## config.mk

```make
export PLATFORM = ihp-sg13g2
export DESIGN_NAME = zoom_controller
export DESIGN_NICKNAME = d
export VERILOG_FILES = /design/src/rtl/zoom_pkg.sv /design/src/rtl/zoom_addr_gen.sv /design/src/rtl/zoom_controller.sv
export SDC_FILE = /design/constraint.sdc
export NUM_CORES = 1
export LEC_CHECK = 0
export BUFFER_PORTS_ARGS = -buffer_cell sg13g2_buf_4
export CAP_MARGIN = 20
export CORE_MARGIN = 20
export CORE_UTILIZATION = 63
export CTS_CLUSTER_SIZE = 7
export DETAILED_ROUTE_END_ITERATION = 6
export PLACE_DENSITY = 0.83
export SYNTH_ARGS = -nofsm -noshare
export SYNTH_HDL_FRONTEND = slang
export SYNTH_SLANG_ARGS = --single-unit
```

## constraint.sdc

```tcl
create_clock -name clock_i -period 3.1 [get_ports clock_i]
set_clock_uncertainty 0.2 [all_clocks]
set_input_delay 0.31 -clock clock_i [delete_from_list [all_inputs] [get_ports clock_i]]
set_output_delay 0.31 -clock clock_i [all_outputs]
set_load 0.01 [all_outputs]
```

## src/rtl/zoom_pkg.sv

```systemverilog
// zoom_pkg: mode/state encodings and per-mode beat counts for the zoom engine
package zoom_pkg;
    typedef enum logic [1:0] {
        MODE_COPY = 2'b00,
        MODE_REPL = 2'b01,
        MODE_AVG  = 2'b10,
        MODE_DEC  = 2'b11
    } mode_e;
    typedef enum logic [2:0] {S_IDLE, S_RD, S_CAP, S_WR, S_DONE} state_e;
    localparam int CPG_COPY = 3;
    localparam int CPG_REPL = 6;
    localparam int CPG_DEC  = 3;
    localparam int CPG_AVG  = 6;
`ifdef AVERAGE_MODE_EN
    localparam bit AVG_EN = 1'b1;
`else
    localparam bit AVG_EN = 1'b0;
`endif
    // Each group spends one CAP cycle plus RD and WR beats; index of the last beat.
    function automatic logic [1:0] rd_last(mode_e m);
        return m == MODE_AVG ? 2'(CPG_AVG - 3) : 2'd0;
    endfunction
    function automatic logic [1:0] wr_last(mode_e m);
        return m == MODE_REPL ? 2'(CPG_REPL - 3) : m == MODE_COPY ? 2'(CPG_COPY - 3) : 2'(CPG_DEC - 3);
    endfunction
endpackage

```

## src/rtl/zoom_addr_gen.sv

```systemverilog
// zoom_addr_gen: raster row/col counters and source/destination address decode
//   clock_i, reset_i  : clock, sync active-high reset
//   clr_i, step_i     : restart at pixel 0 / advance one raster position
//   mode_i, sub_i     : latched mode and beat index within the current group
//   last_o            : counters sit on the final position of the iterated grid
//   src_addr_o, dst_addr_o : decoded memory addresses
module zoom_addr_gen
    import zoom_pkg::*;
#(
    parameter int SRC_WIDTH  = 160,
    parameter int SRC_HEIGHT = 120,
    parameter int ADDR_W     = 17
) (
    input  logic              clock_i,
    input  logic              reset_i,
    input  logic              clr_i,
    input  logic              step_i,
    input  mode_e             mode_i,
    input  logic [1:0]        sub_i,
    output logic              last_o,
    output logic [ADDR_W-1:0] src_addr_o,
    output logic [ADDR_W-1:0] dst_addr_o
);
    localparam logic [ADDR_W-1:0] W = ADDR_W'(SRC_WIDTH);
    localparam logic [ADDR_W-1:0] H = ADDR_W'(SRC_HEIGHT);
    logic              full, col_end;
    logic [ADDR_W-1:0] row_q, col_q, row_d, col_d, cols, rows, r2, c2;
    always_comb begin
        full       = mode_i == MODE_COPY || mode_i == MODE_REPL;
        cols       = full ? W : W >> 1;
        rows       = full ? H : H >> 1;
        col_end    = col_q == cols - 1'b1;
        last_o     = col_end && row_q == rows - 1'b1;
        col_d      = clr_i ? '0 : step_i ? (col_end ? '0 : col_q + 1'b1) : col_q;
        row_d      = clr_i ? '0 : step_i && col_end ? row_q + 1'b1 : row_q;
        r2         = (row_q << 1) + ADDR_W'(sub_i[1]);
        c2         = (col_q << 1) + ADDR_W'(sub_i[0]);
        src_addr_o = full ? row_q * W + col_q : r2 * W + c2;
        dst_addr_o = mode_i == MODE_COPY ? row_q * W + col_q :
                     mode_i == MODE_REPL ? r2 * (W << 1) + c2 : row_q * (W >> 1) + col_q;
    end
    always_ff @(posedge clock_i) begin
        row_q <= reset_i ? '0 : row_d;
        col_q <= reset_i ? '0 : col_d;
    end
endmodule

```

## src/rtl/zoom_controller.sv

```systemverilog
// zoom_controller: memory-backed copy/replicate/decimate/average frame scaler
//   clock_i, reset_i        : clock, sync active-high reset
//   start_i, mode_i         : command strobe and operation, sampled in IDLE
//   busy_o, done_o, err_o   : status; err_o pulses with done_o for an unsupported mode
//   src_rd_en_o/addr_o, src_rd_data_i     : source RAM port, read latency 1
//   dst_wr_en_o/addr_o/data_o             : destination RAM write port
//   AVERAGE_MODE_EN : builds the 2x2 block average for mode 10; otherwise mode 10 is rejected
module zoom_controller
    import zoom_pkg::*;
#(
    parameter int SRC_WIDTH  = 160,
    parameter int SRC_HEIGHT = 120,
    parameter int ADDR_W     = 17,
    parameter int DATA_W     = 8
) (
    input  logic              clock_i,
    input  logic              reset_i,
    input  logic              start_i,
    input  logic [1:0]        mode_i,
    output logic              busy_o,
    output logic              done_o,
    output logic              err_o,
    output logic              src_rd_en_o,
    output logic [ADDR_W-1:0] src_rd_addr_o,
    input  logic [DATA_W-1:0] src_rd_data_i,
    output logic              dst_wr_en_o,
    output logic [ADDR_W-1:0] dst_wr_addr_o,
    output logic [DATA_W-1:0] dst_wr_data_o
);
    state_e            state_q;
    mode_e             mode_q;
    logic [1:0]        sub_q;
    logic              bad_q, last_px, accept, mode_ok, rd_done, wr_done, step;
    logic [DATA_W-1:0] cap_q;
    assign accept  = state_q == S_IDLE && start_i;
    assign mode_ok = AVG_EN || mode_i != MODE_AVG;
    assign rd_done = sub_q == rd_last(mode_q);
    assign wr_done = sub_q == wr_last(mode_q);
    assign step    = state_q == S_WR && wr_done && !last_px;
    zoom_addr_gen #(
        .SRC_WIDTH (SRC_WIDTH),
        .SRC_HEIGHT(SRC_HEIGHT),
        .ADDR_W    (ADDR_W)
    ) u_addr (
        .clock_i   (clock_i),
        .reset_i   (reset_i),
        .clr_i     (accept),
        .step_i    (step),
        .mode_i    (mode_q),
        .sub_i     (sub_q),
        .last_o    (last_px),
        .src_addr_o(src_rd_addr_o),
        .dst_addr_o(dst_wr_addr_o)
    );
    always_ff @(posedge clock_i) begin
        if (reset_i) begin
            state_q <= S_IDLE;
            mode_q  <= MODE_COPY;
            sub_q   <= 2'd0;
            bad_q   <= 1'b0;
            cap_q   <= '0;
        end else begin
            case (state_q)
                S_IDLE: if (start_i) begin
                    mode_q  <= mode_e'(mode_i);
                    bad_q   <= !mode_ok;
                    sub_q   <= 2'd0;
                    state_q <= mode_ok ? S_RD : S_DONE;
                end
                S_RD: begin
                    sub_q   <= rd_done ? 2'd0 : sub_q + 2'd1;
                    state_q <= rd_done ? S_CAP : S_RD;
                end
                S_CAP: begin
                    cap_q   <= src_rd_data_i;
                    state_q <= S_WR;
                end
                S_WR: begin
                    sub_q   <= wr_done ? 2'd0 : sub_q + 2'd1;
                    state_q <= !wr_done ? S_WR : last_px ? S_DONE : S_RD;
                end
                default: state_q <= S_IDLE;
            endcase
        end
    end
`ifdef AVERAGE_MODE_EN
    logic [DATA_W+1:0] acc_q;
    // Data for RD beat n arrives during beat n+1; the fourth datum lands in CAP.
    always_ff @(posedge clock_i) begin
        if (reset_i || (accept && mode_ok) || step)
            acc_q <= '0;
        else if (mode_q == MODE_AVG && ((state_q == S_RD && sub_q != 2'd0) || state_q == S_CAP))
            acc_q <= acc_q + {2'b00, src_rd_data_i};
    end
    assign dst_wr_data_o = mode_q == MODE_AVG ? acc_q[DATA_W+1:2] : cap_q;
`else
    assign dst_wr_data_o = cap_q;
`endif
    assign busy_o      = state_q != S_IDLE;
    assign done_o      = state_q == S_DONE;
    assign err_o       = done_o && bad_q;
    assign src_rd_en_o = state_q == S_RD;
    // A write in progress is suppressed in the very cycle reset is raised.
    assign dst_wr_en_o = state_q == S_WR && !reset_i;
endmodule

```

# --- After elaboration in Yosys (flattened, before gate mapping) ---
# Cells that the tools add are included.
classes:
  add_sub_neg: 11
  n_mul: 4
  eq_ne: 12
  mux: 18
  n_reduce_logical: 18
op_table:
  columns: ["cell", "count"]
  rows:
  - ["$add A17 B17 Y17", 4]
  - ["$mux W17", 4]
  - ["$add A17 B1 Y17", 2]
  - ["$add A17 B1 Y17 const B", 2]
  - ["$eq A17 B17 Y1", 2]
  - ["$mul A17 B3 Y12 const B", 2]
  - ["$sub A17 B1 Y17 const B", 2]
  - ["$mul A17 B3 Y11 const B", 1]
  - ["$mul A17 B3 Y13 const B", 1]
  - ["$mux W2", 6]
  - ["$mux W3", 4]
  - ["$pmux W3 S4", 1]
  - ["$mux W8", 1]
  - ["$logic_and A1 B1 Y1", 7]
  - ["$mux W7", 1]
  - ["$eq A3 B2 Y1 const B", 2]
  - ["$pmux W2 S3", 1]
  - ["$reduce_bool A3 Y1", 2]
  - ["$eq A2 B2 Y1", 2]
  - ["$ne A2 B2 Y1 const B", 2]
  - ["$reduce_and A2 Y1", 2]
  - ["$eq A3 B1 Y1 const B", 1]
  - ["$eq A3 B3 Y1 const B", 1]
  - ["$logic_not A1 Y1", 3]
  - ["other kinds (7)", 7]
word_totals:
  reg_bits: 50
  in_bits: 13
  out_inout_bits: 47
  word_cells: 70

# --- Depth between registers and ports, before layout ---
# Gate-level depths: netlist (run 1).
depth:
  ltp_word: 9
  ltp_mapped: 16

# --- Hierarchy ---
# From an unflattened synthesis (run 1), not the netlist that was laid out.
unflattened:
  hier_cells: 1007
  hier_area_um2: 11965.2
by_module_without_submodules:
  columns: ["mod", "instances", "cells_each", "area_per_inst_um2", "seq_area_each_um2"]
  rows:
  - ["zoom_addr_gen", 1, 893, 10250.8, 1665.6]
  - ["zoom_controller", 1, 114, 1714.4, 783.8]

# --- Worst setup path after synthesis (run 1) ---
# OpenSTA, ideal clock, no wires.
synth_path:
  path_type: "flip-flop to output port"
  start: "register u_addr.row_q[2]"
  end: "output dst_wr_addr_o[16]"
  arrival_ps: 1968
  setup_slack_ps: 622
  stages_incl_launch_ff: 16
  n_path_buf: 4
  path_cell_list: "dfrbpq_1 buf_8 buf_4 buf_2 nand4_1 nand4_1 xnor2_1 buf_2 o21ai_1 nor3_1 nor4_2 nor4_1 nor4_1 xnor2_1 a21o_1 a221oi_1"
synth_between:
  elab_chain_cells: 5
synth_lines:
  columns: ["element", "line_no", "text"]
  rows:
  - ["start, declared", "zoom_addr_gen.sv:27", "logic [ADDR_W-1:0] row_q, col_q, row_d, col_d, cols, rows, r2, c2;"]
  - ["start signal, assigned", "zoom_addr_gen.sv:43", "row_q <= reset_i ? '0 : row_d;"]
  - ["$add A17 B1 Y17", "zoom_addr_gen.sv:36", "r2 = (row_q << 1) + ADDR_W'(sub_i[1]);"]
  - ["$mul A17 B3 Y11", "zoom_addr_gen.sv:40", "mode_i == MODE_REPL ? r2 * (W << 1) + c2 : row_q * (W >> 1) + col_q;"]
  - ["$add A17 B17 Y17", "zoom_addr_gen.sv:40", null]
  - ["$mux W17", "zoom_addr_gen.sv:40", null]
  - ["$mux W17 *", "zoom_addr_gen.sv:39", "dst_addr_o = mode_i == MODE_COPY ? row_q * W + col_q :"]
  - ["end, declared", "zoom_controller.sv:27", "output logic [ADDR_W-1:0] dst_wr_addr_o,"]
# Every way passes the cells marked *; elsewhere a longest branch is shown, timed or not.

# --- Final worst setup path (run 1) ---
layout_path:
  start: "register u_addr.row_q[0]"
  end: "output dst_wr_addr_o[16]"
# The elaborated chain is that of the path after synthesis.

==> key figures, run 1 <==
Outcome
  • Status: finished clean

Routing
  • Antenna viol nets, final: 0
  • Vias after detailed routing: 7522
  • Vias per Instance: 6.14
  • DRT iter0 DRCs: 534
  • DR DRC count: 0
  • WL/cell: 21.8 um
  • WL final: 26700 um
  • DRT Pass-1 Iters: 4

Synthesis
  • Largest family of logic cells by synthesized area: simple AND/OR/NAND/NOR gates
  • Area share of the largest cell type after synthesis: 20.2%
  • Cells after Synth: 1021
  • Synthesized area per cell: between 10 and 15 um^2
  • Register area share after synthesis: 20.2%
  • XOR/XNOR share of the synthesized area: 17.4%
  • Area contributors post-synth: dfrbpq_1, xnor2_1, nor2_1, a21oi_1, nand2_1
  • Simple-gate share of the synthesized area: around a third
  • Dominant cell type by area after synthesis: dfrbpq_1
  • Most common cell in the netlist: nor2_1
  • Multiplexer share of the synthesized area: roughly 2.5%
  • Syn Std Cell Area: 0.0121 mm^2
  • Post-synth cell types: 38
  • Most used DFF post-synth: dfrbpq_1
  • Synth cell count leaders: nor2_1, xnor2_1, nand2_1
  • Register bit total from synthesis: 50
  • Yosys warns: 1
  • Compound-Gate Fraction of Synth Area: 19.0%

STA
  • Max frequency: approximately 320 MHz
  • WHS: 38.1 ps
  • Final worst setup slack: 8.82 ps
  • Worst-margin pin slew: 485 ps
  • Worst slew margin: 80.7%
  • Final Cycle Share: 99.7%
  • Fin crit period: 3090 ps
  • Max-fanout violation count: 0
  • Hold Vio Cnt, Final: 0
  • RSZ-0062 raised after global routing: yes
  • Final setup viols: 0
  • Max Slew Vio Count: 0

Critical path
  • Worst-path cell chain: buf_4 > buf_1 > inv_1 > and3_1 > a221oi_1 > nand2_1 > nand2_1 > o21ai_1 > nor4_2 > buf_1 > nor4_2 > nor4_2 > xnor2_1 > a21o_1 > a221oi_1 > buf_4
  • Reg2reg setup slack: 360 ps
  • CP peak stage delay: 270 ps
  • WP data required: 2590 ps
  • Critical path depth: 16
  • CP endpoint kind: output pin
  • RR Startpoint: u_addr.col_q[4]
  • Worst-path cell with the longest stage delay: nand2_1
  • Reg2reg path depth: 12
  • Critical path peak fanout: 8
  • Crit path DAT: 2580 ps
  • Worst setup startpoint: u_addr.row_q[0]
  • CP top delay family: simple AND/OR/NAND/NOR gates
  • Buf/Inv on CP: 5
  • Critical path type: flip-flop to output pin
  • Setup crit start kind: flip-flop
  • Critical path's most frequent cell: nor4_2

CTS
  • Clk buf depth: 2
  • CTS sink cnt: 50
  • CTS tree: done
  • Clock root cell: buf_4
  • Total number of H-tree levels: 3
  • Number of hold buffers added after CTS: 0
  • Worst-Skew Late Latency: around 240 ps
  • CTS Buf Count: 9
  • Clk slew on worst S/H paths: 50 ps

Place
  • Pre-CTS setup slack: 94.9 ps
  • Port Buf Inserts: 59
  • Global placement routability congestion: approximately 0.53
  • Placed insts: 1137
  • Estimated wirelength of the detail-placed design: 20200 um

Worst hold path
  • HP Start: src_rd_data_i[2]
  • Hold Path Cell Cnt: 3
  • Hold WC Path Type: primary input to flip-flop

Global routing
  • Antenna violations before repair: 0
  • Total GRT Usage: around a tenth
  • Largest net degree at the start of global routing: 9
  • Gr ovfl total: 0
  • Number of global-route vias before repair: 6931
  • First-pass GRT wire length: 40700 um

Power
  • Maximum VDD drop: 2.11 mV
  • Pleak: 329 nW
  • Pwr dens: about 97 mW/mm^2

Floorplanning
  • Die H: 179 um
  • Core area: 0.0183 mm^2
  • Tapcell Cnt: 0
  • Chip width: around 180 um
  • Die footprint: 0.0319 mm^2
  • FP Rows: 35
  • I/O pins: 60
  • Initial Util: 66.2%

Cells and area
  • Syn-to-layout area delta: 17.6%
  • Layout cell share with drive strength beyond 1: 12.4%
  • Ant. Diodes: 0
  • Post-Layout Cell Count: about 1200
  • Nets: between 1000 and 1500

Flow run
  • Max-cap violations: 0
area by class of cell:
| class | count | area [um^2] |
|---|---|---|
| Clock buffer | 9 | 131 |
| Multi-Input combinational cell | 832 | 8680 |
| Inverter | 32 | 183 |
| Timing Repair Buffer | 247 | 2390 |
| Tie cell | 50 | 363 |
| Sequential cell | 50 | 2460 |
| Clock inverter | 6 | 32.7 |
| Fill cell | 881 | 4050 |
worst paths after layout:
| check | end |
|---|---|
| worst min-delay path | dst_wr_data_o[2] |
| worst min register to register | dst_wr_data_o[0] |
| worst max register to register | u_addr.row_q[16] |
| worst max-delay path | dst_wr_addr_o[16] |
cells by family after synthesis:
group / after synthesis
flops: 50
buf+inv: 138
xor+xnor: 145
other cells: 1
simple gates: 442
mux: 17
compound gates: 228
routing by layer:
layer	share of wire (%)	GRT usage (%)	routed length, um
Metal2	51	26.0	13600
Metal3	43	16.9	11600
Metal4	5.7	0.329	1530
Metal5	0.13	0	35
cells in the final DEF (no fill, tap or decap), types with 3 or more instances in the layout:
cell type,count
and3_1,7
a221oi_1,22
inv_1,33
nand2_1,103
or4_1,3
nor4_1,14
nor3_2,6
nor2b_1,19
a21o_1,20
or3_1,9
nand3b_1,4
or2_1,12
and2_1,29
a21oi_2,10
buf_1,148
nand3_1,38
nor3_1,30
a21oi_1,80
nor4_2,7
xnor2_1,114
o21ai_1,79
mux2_1,17
buf_8,4
nand2_2,3
buf_4,75
nor2_1,121
inv_2,5
xor2_1,31
nand4_1,16
tiehi,50
and4_1,3
dfrbpq_1,43
nand2b_1,14
buf_2,29
a22oi_1,15
dfrbpq_2,7
state kept, by name (all words and copies together) (netlist names):
register	flops
u_addr.row_q	17
sub_q	2
state_q	3
u_addr.col_q	17
bad_q	1
mode_q	2
dst_wr_data_o	8
repair_timing:
item,CTS,global route
setup endpoints to repair,6,8
setup buffers,26,48
gates resized for setup,13,50
pin swaps,15,45
per-stage QoR:
step                instance area (um^2)  TNS [ps]  utilization (%)  power [mW]
floorplan                          12500         0                -        1.03
global placement                   13200         0             72.3        1.12
CTS                                13600         0             74.6        1.39
finish                             14200         0             77.9        1.38
detailed placement                 13200         0             72.3        1.12
global route                       14200      -641             77.9        1.44
worst register-to-register path, delay by kind of cell (launching register included):
family / cells / stage delay, ps
and+or+nand+nor: 9 / 1690
DFF: 1 / 290
buffers and inverters: 1 / 200
xor gates and xnor gates: 1 / 120
AOI/OAI and AO/OA: 1 / 110
where the power goes:
| part | internal (mW) | switching, mW | total, mW |
|---|---|---|---|
| Combinational | 0.0892 | 0.116 | 0.205 |
| Clock | 0.113 | 0.158 | 0.271 |
| Sequential | 0.892 | 0.00949 | 0.902 |
(Power assumes the default switching activity.)
==> run 2, diff against run 1 <==
--- a/config.mk
+++ b/config.mk
@@ -7,11 +7,12 @@
 export LEC_CHECK = 0
 export BUFFER_PORTS_ARGS = -buffer_cell sg13g2_buf_4
 export CAP_MARGIN = 20
-export CORE_MARGIN = 20
+export CORE_MARGIN = 35
 export CORE_UTILIZATION = 63
 export CTS_CLUSTER_SIZE = 7
 export DETAILED_ROUTE_END_ITERATION = 6
 export PLACE_DENSITY = 0.83
+export REMOVE_ABC_BUFFERS = 1
 export SYNTH_ARGS = -nofsm -noshare
 export SYNTH_HDL_FRONTEND = slang
 export SYNTH_SLANG_ARGS = --single-unit
==> run 2 against run 1 <==
Count of clock-buffer cells in the layout unchanged. Sequential share of layout area up 0.080 points. Sequential cell count unchanged. Core utilization down 0.36 points. Sequential power about the same. Maximum frequency up 0.98%. Highest routed layer unchanged. Combinational power up 5%. Register-to-register slack worse by 40 ps. Cell count down 1.7%. Critical path type unchanged. Clock power up 2%.
==> key figures, run 2 (synthesis results as in run 1) <==
STA
  • Worst slew margin: 77.9%
  • RSZ-0062 raised after global routing: yes
  • Max Slew Vio Count: 0
  • Worst-margin pin slew: 553 ps
  • Fin crit period: 3060 ps
  • Max frequency: between 300 and 400 MHz
  • Final setup viols: 0
  • Final Cycle Share: a little under 100%
  • Final TNS setup: 0 ps
  • Hold Vio Cnt, Final: 0
  • Max-fanout violation count: 0

Cells and area
  • Syn-to-layout area delta: 17.0%
  • Nets: around 1200
  • Most frequent cells in the layout: buf_1, nor2_1, xnor2_1
  • Ant. Diodes: 0
  • Layout cell share with drive strength beyond 1: between 10% and 20%
  • Commonest non-fill, non-tap cell in the layout: buf_1

Global routing
  • Total GRT Usage: 8.16%
  • Number of global-route vias before repair: 6908
  • Largest net degree at the start of global routing: 9
  • Antenna violations before repair: 0
  • First-pass GRT wire length: 42300 um
  • Gr ovfl total: 0

Critical path
  • Buf/Inv on CP: 4
  • Critical path peak fanout: 7
  • CP endpoint kind: output pin
  • Worst-path cell with the longest stage delay: xor2_1
  • RR Endpoint: u_addr.row_q[16]
  • Critical path's most frequent cell: a221oi_1
  • Setup crit end: dst_wr_addr_o[16]
  • Worst-path cell chain: buf_8 > and2_1 > a221oi_1 > inv_1 > o21ai_1 > a21oi_1 > o21ai_1 > xor2_1 > nand2_2 > buf_1 > a21oi_2 > a221oi_1 > a21o_1 > a221oi_1 > buf_4
  • Critical path type: flip-flop to output pin
  • Setup crit start kind: flip-flop
  • Reg2reg setup slack: 320 ps
  • WP data required: 2590 ps
  • CP peak stage delay: 260 ps
  • Critical path depth: 15
  • Worst setup startpoint: u_addr.row_q[2]
  • Reg2reg path depth: 11
  • Crit path DAT: 2550 ps
  • RR Startpoint: u_addr.col_q[3]
  • CP top delay family: compound AO/OA/AOI/OAI gates

CTS
  • Clk slew on worst S/H paths: about 60 ps
  • Clk buf depth: 2
  • Total number of H-tree levels: 3
  • CTS sink cnt: 50
  • Worst-Skew Late Latency: 250 ps
  • Clock root cell: buf_4
  • CTS tree: done
  • CTS Buf Count: 9

Floorplanning
  • Initial Util: 66.2%
  • FP Rows: 35
  • Die H: 209 um
  • Core area: 0.0183 mm^2
  • Chip width: 209 um
  • Tapcell Cnt: 0
  • Die footprint: 0.0435 mm^2
  • I/O pins: 60

Routing
  • Vias after detailed routing: 7562
  • Vias per Instance: about 6.3
  • DRT iter0 DRCs: 488
  • WL/cell: 23.7 um
  • DR DRC count: 0
  • Antenna viol nets, final: 0
  • DRT Pass-1 Iters: 5
  • WL final: 28500 um

Worst hold path
  • HP Start: src_rd_data_i[4]
  • Hold WC Path Type: primary input to flip-flop

Outcome
  • Status: finished clean

Power
  • Total power: 1.39 mW
  • Maximum VDD drop: between 3 and 4 mV
  • Pwr dens: 98.0 mW/mm^2
  • Pleak: between 300 and 400 nW

Place
  • Global placement routability congestion: 0.477
  • Port Buf Inserts: 59
  • Estimated wirelength of the detail-placed design: 22300 um

Flow run
  • Max-cap violations: 0
run 2: what timing repair did:
action / 4_1_cts / 5_1_grt
hold buffers: 0 / 1
hold endpoints to repair: 0 / 1
pin swaps: 13 / 59
cloned: 0 / 0
setup buffers: 15 / 35
gates resized for setup: 22 / 64
setup endpoints to repair: 3 / 7
run 2: routing by layer:
layer | GRT usage (%) | vias to the layer above | wire, um
Metal4 | 0 | 10 | 1850
Metal5 | 0 | - | 42
Metal1 | - | 3791 | -
Metal3 | 13.5 | 387 | 12200
Metal2 | 19.8 | 3374 | 14400
run 2: worst min-delay path by stage:
stage | end | slack (ps) | depth (start not counted)
CTS | dst_wr_data_o[4] | 20 | 3
finish | dst_wr_data_o[4] | 30 | 3
detailed placement | dst_wr_data_o[2] | 90 | 2
floorplan | bad_q | 70 | 2
global placement | dst_wr_data_o[3] | 90 | 2
global route | dst_wr_data_o[4] | 5 | 3
run 2: final cells by class:
class                      count  area [um^2]
clock buffer                   9          131
clock inverter                 6         32.7
fill                         883         4120
inverter                      32          185
multi-input combinational    832         8730
sequential                    50         2460
tie                           50          363
timing repair buffer         226         2270
run 2: metrics by stage:
stage | cell area [um^2] | setup WS [ps] | hold WS [ps] | instances | utilization [%]
2_1_floorplan | 11500 | 234 | 70.1 | 964 | -
3_3_place_gp | 13200 | 119 | 88.8 | 1140 | 72.3
3_5_place_dp | 13200 | 82.1 | 92.7 | 1140 | 72.3
4_1_cts | 13600 | 7.14 | 16.4 | 1170 | 74.3
5_1_grt | 14200 | -131 | 4.83 | 1205 | 77.5
6_report | 14200 | 38.8 | 29.2 | 1205 | 77.5
run 2: power breakdown:
group / internal [mW] / switching (mW)
Sequential: 0.892 / 0.00725
Combinational: 0.0898 / 0.125
Clock: 0.113 / 0.162
Total: 1.09 / 0.294
run 2: worst register-to-register path: cells and delay by family, from the launching register on:
family | cells | stage delay [ps]
flip-flops | 1 | 300
XOR/XNOR | 1 | 110
AND/OR/NAND/NOR | 10 | 2030
==> run 3, diff against run 2 <==
--- a/config.mk
+++ b/config.mk
@@ -8,11 +8,10 @@
 export BUFFER_PORTS_ARGS = -buffer_cell sg13g2_buf_4
 export CAP_MARGIN = 20
 export CORE_MARGIN = 35
-export CORE_UTILIZATION = 63
+export CORE_UTILIZATION = 57
 export CTS_CLUSTER_SIZE = 7
 export DETAILED_ROUTE_END_ITERATION = 6
-export PLACE_DENSITY = 0.83
-export REMOVE_ABC_BUFFERS = 1
+export PLACE_DENSITY = 0.79
 export SYNTH_ARGS = -nofsm -noshare
 export SYNTH_HDL_FRONTEND = slang
 export SYNTH_SLANG_ARGS = --single-unit
==> constraint.sdc (replaced) <==
create_clock -name clock_i -period 2.5 [get_ports clock_i]
set_clock_uncertainty 0.2 [all_clocks]
set_input_delay 0.25 -clock clock_i [delete_from_list [all_inputs] [get_ports clock_i]]
set_output_delay 0.25 -clock clock_i [all_outputs]
set_load 0.01 [all_outputs]
==> run 3 against run 2 <==
The flow now finishes with violations (negative setup slack). Sequential power increased by 25%. Hold slack improved by 14 ps. Combinational power increased by 29%. Design area increased by 13%. Critical path depth increased by 4. First-iteration DRC count increased by 64%. Clock power increased by 84%. Sequential cell count unchanged. Setup slack got worse by 480 ps. Total power increased by 37%. Cell count increased by 18%. Sequential share of layout area decreased by 2.0 points.
==> key figures, run 3 (synthesis results as in run 1) <==
Outcome
  • Status: finished with violations
  • Failing checks: negative setup slack

Power
  • Total power: approximately 1.9 mW
  • Maximum VDD drop: roughly 3.2 mV
  • Pwr dens: 119 mW/mm^2
  • Pleak: about 380 nW

Floorplanning
  • Initial Util: 59.5%
  • Die H: ~220 um
  • I/O pins: 60
  • Die footprint: 0.0466 mm^2
  • FP Rows: 37
  • Chip width: 216 um
  • Core area: about 0.020 mm^2
  • Tapcell Cnt: 0

Critical path
  • Critical path depth: 19
  • Crit path DAT: 2490 ps
  • Setup crit end: dst_wr_addr_o[13]
  • CP peak stage delay: roughly 230 ps
  • CP endpoint kind: output pin
  • Worst setup startpoint: u_addr.row_q[2]
  • Setup crit start kind: flip-flop
  • Reg2reg path depth: 16
  • Worst-path cell with the longest stage delay: or4_1
  • Critical path type: flip-flop to output pin
  • Critical path peak fanout: 7
  • WP data required: about 2100 ps
  • CP top delay family: simple AND/OR/NAND/NOR gates
  • RR Endpoint: u_addr.col_q[16]
  • Reg2reg setup slack: 170 ps
  • Worst-path cell chain: buf_8 > buf_4 > inv_2 > buf_2 > nand3_1 > nand3_1 > buf_1 > and3_1 > nor3_1 > or4_1 > a21o_2 > or2_2 > buf_1 > buf_2 > o21ai_1 > a21o_1 > a21oi_2 > a21oi_2 > buf_8
  • Buf/Inv on CP: 8
  • RR Startpoint: u_addr.row_q[5]

Worst hold path
  • Hold WC Path Type: primary input to flip-flop

Global routing
  • Total GRT Usage: 8.78%
  • Gr ovfl total: 0
  • Antenna violations before repair: 0
  • First-pass GRT wire length: between 40000 and 50000 um
  • Number of global-route vias before repair: 7838
  • Largest net degree at the start of global routing: 9

Routing
  • WL/cell: between 20 and 25 um
  • DRT iter0 DRCs: 801
  • Antenna viol nets, final: 0
  • WL final: between 30000 and 40000 um
  • Vias per Instance: 6.14
  • DR DRC count: 0
  • Vias after detailed routing: between 8000 and 9000
  • DRT Pass-1 Iters: 5

STA
  • Max Slew Vio Count: 0
  • Final setup viols: 15
  • Max-fanout violation count: 0
  • Final Cycle Share: 118%
  • Worst-margin pin slew: approximately 470 ps
  • Max frequency: between 300 and 400 MHz
  • Worst slew margin: between 80% and 90%
  • RSZ-0062 raised after global routing: yes
  • Fin crit period: 2940 ps
  • Hold Vio Cnt, Final: 0
  • Final worst setup slack: -442 ps

Cells and area
  • Commonest non-fill, non-tap cell in the layout: buf_1
  • Most frequent cells in the layout: buf_1, nor2_1, xnor2_1
  • # fillers: 893
  • Post-Layout Cell Count: approximately 1400
  • Syn-to-layout area delta: 32.3%
  • Nets: 1432
  • Layout cell share with drive strength beyond 1: 13.0%
  • Ant. Diodes: 0

CTS
  • Total number of H-tree levels: 3
  • CTS tree: done
  • Clk slew on worst S/H paths: 30 ps
  • CTS Buf Count: 9
  • Clk buf depth: 2
  • Clock root cell: buf_8
  • Worst-Skew Late Latency: about 180 ps
  • CTS sink cnt: 50

Place
  • Global placement routability congestion: 0.517
  • Estimated wirelength of the detail-placed design: 24500 um
  • Pre-CTS setup slack: -295 ps
  • Port Buf Inserts: 59
  • Placed insts: 1339

Flow run
  • Max-cap violations: 0
run 3: cell count changes in the layout (fill, tap and decap cells not counted), moves of 3 or more:
cell     previous run  this run
buf_2              25        43
a21oi_1            75        71
nor2_1            120       117
a21oi_2            15        19
buf_8               7        26
nor2_2              2         5
buf_4              73        62
buf_1             129       321
run 3: report_power, final:
part | switching (mW) | internal, mW | total, mW
sequential | 0.0120 | 1.11 | 1.12
combinational | 0.158 | 0.119 | 0.277
clock | 0.234 | 0.273 | 0.507
total | 0.403 | 1.50 | 1.91
run 3: final cells by class:
type / instances / area, um^2 / share of cell area [%]
clock buffers: 9 / 212 / 1.33
clock inverters: 6 / 32.7 / 0.204
inverters: 32 / 181 / 1.13
multi-input cells: 832 / 8730 / 54.5
flip-flops and latches: 50 / 2460 / 15.4
tie cells: 50 / 363 / 2.27
repair buffers: 444 / 4040 / 25.2
run 3: per-layer routing:
layer,up-vias,wire length (um),GRT usage [%]
Metal1,4245,-,-
Metal2,3945,16400,22.7
Metal3,539,13500,13.2
Metal4,6,3150,0.293
Metal5,-,18,0
run 3: per-stage QoR:
step	cell area (um^2)	utilization, %	hold WS, ps	TNS [ps]
5_1_grt	16000	78.7	19.6	-7310
3_3_place_gp	14800	73.0	89.1	-966
2_1_floorplan	12500	-	76.8	0
6_report	16000	78.7	42.8	-4670
3_5_place_dp	14800	73.0	95.0	-1250
4_1_cts	15600	76.9	23.6	-2630
run 3: worst min path at each step:
stage                                 from               end  slack, ps  depth (start not counted)
final                     src_rd_data_i[1]  dst_wr_data_o[1]         40                          3
after global routing      src_rd_data_i[3]  dst_wr_data_o[3]         20                          3
after CTS                 src_rd_data_i[1]  dst_wr_data_o[1]         20                          3
after detailed placement  dst_wr_data_o[2]  dst_wr_data_o[2]        100                          2
after global placement    dst_wr_data_o[5]  dst_wr_data_o[5]         90                          2
after floorplan                      bad_q             bad_q         80                          2
run 3: worst min-delay path: stages:
cell and delay [ps]:
buf_4 60, nand2_1 30, a21oi_1 50
run 3: timing repair:
item,4_1_cts,5_1_grt
gates resized for setup,48,31
endpoints found under the setup margin,13,18
setup buffers,39,29
hold endpoints to repair,2,0
hold buffers,1,0
pin swaps,30,20
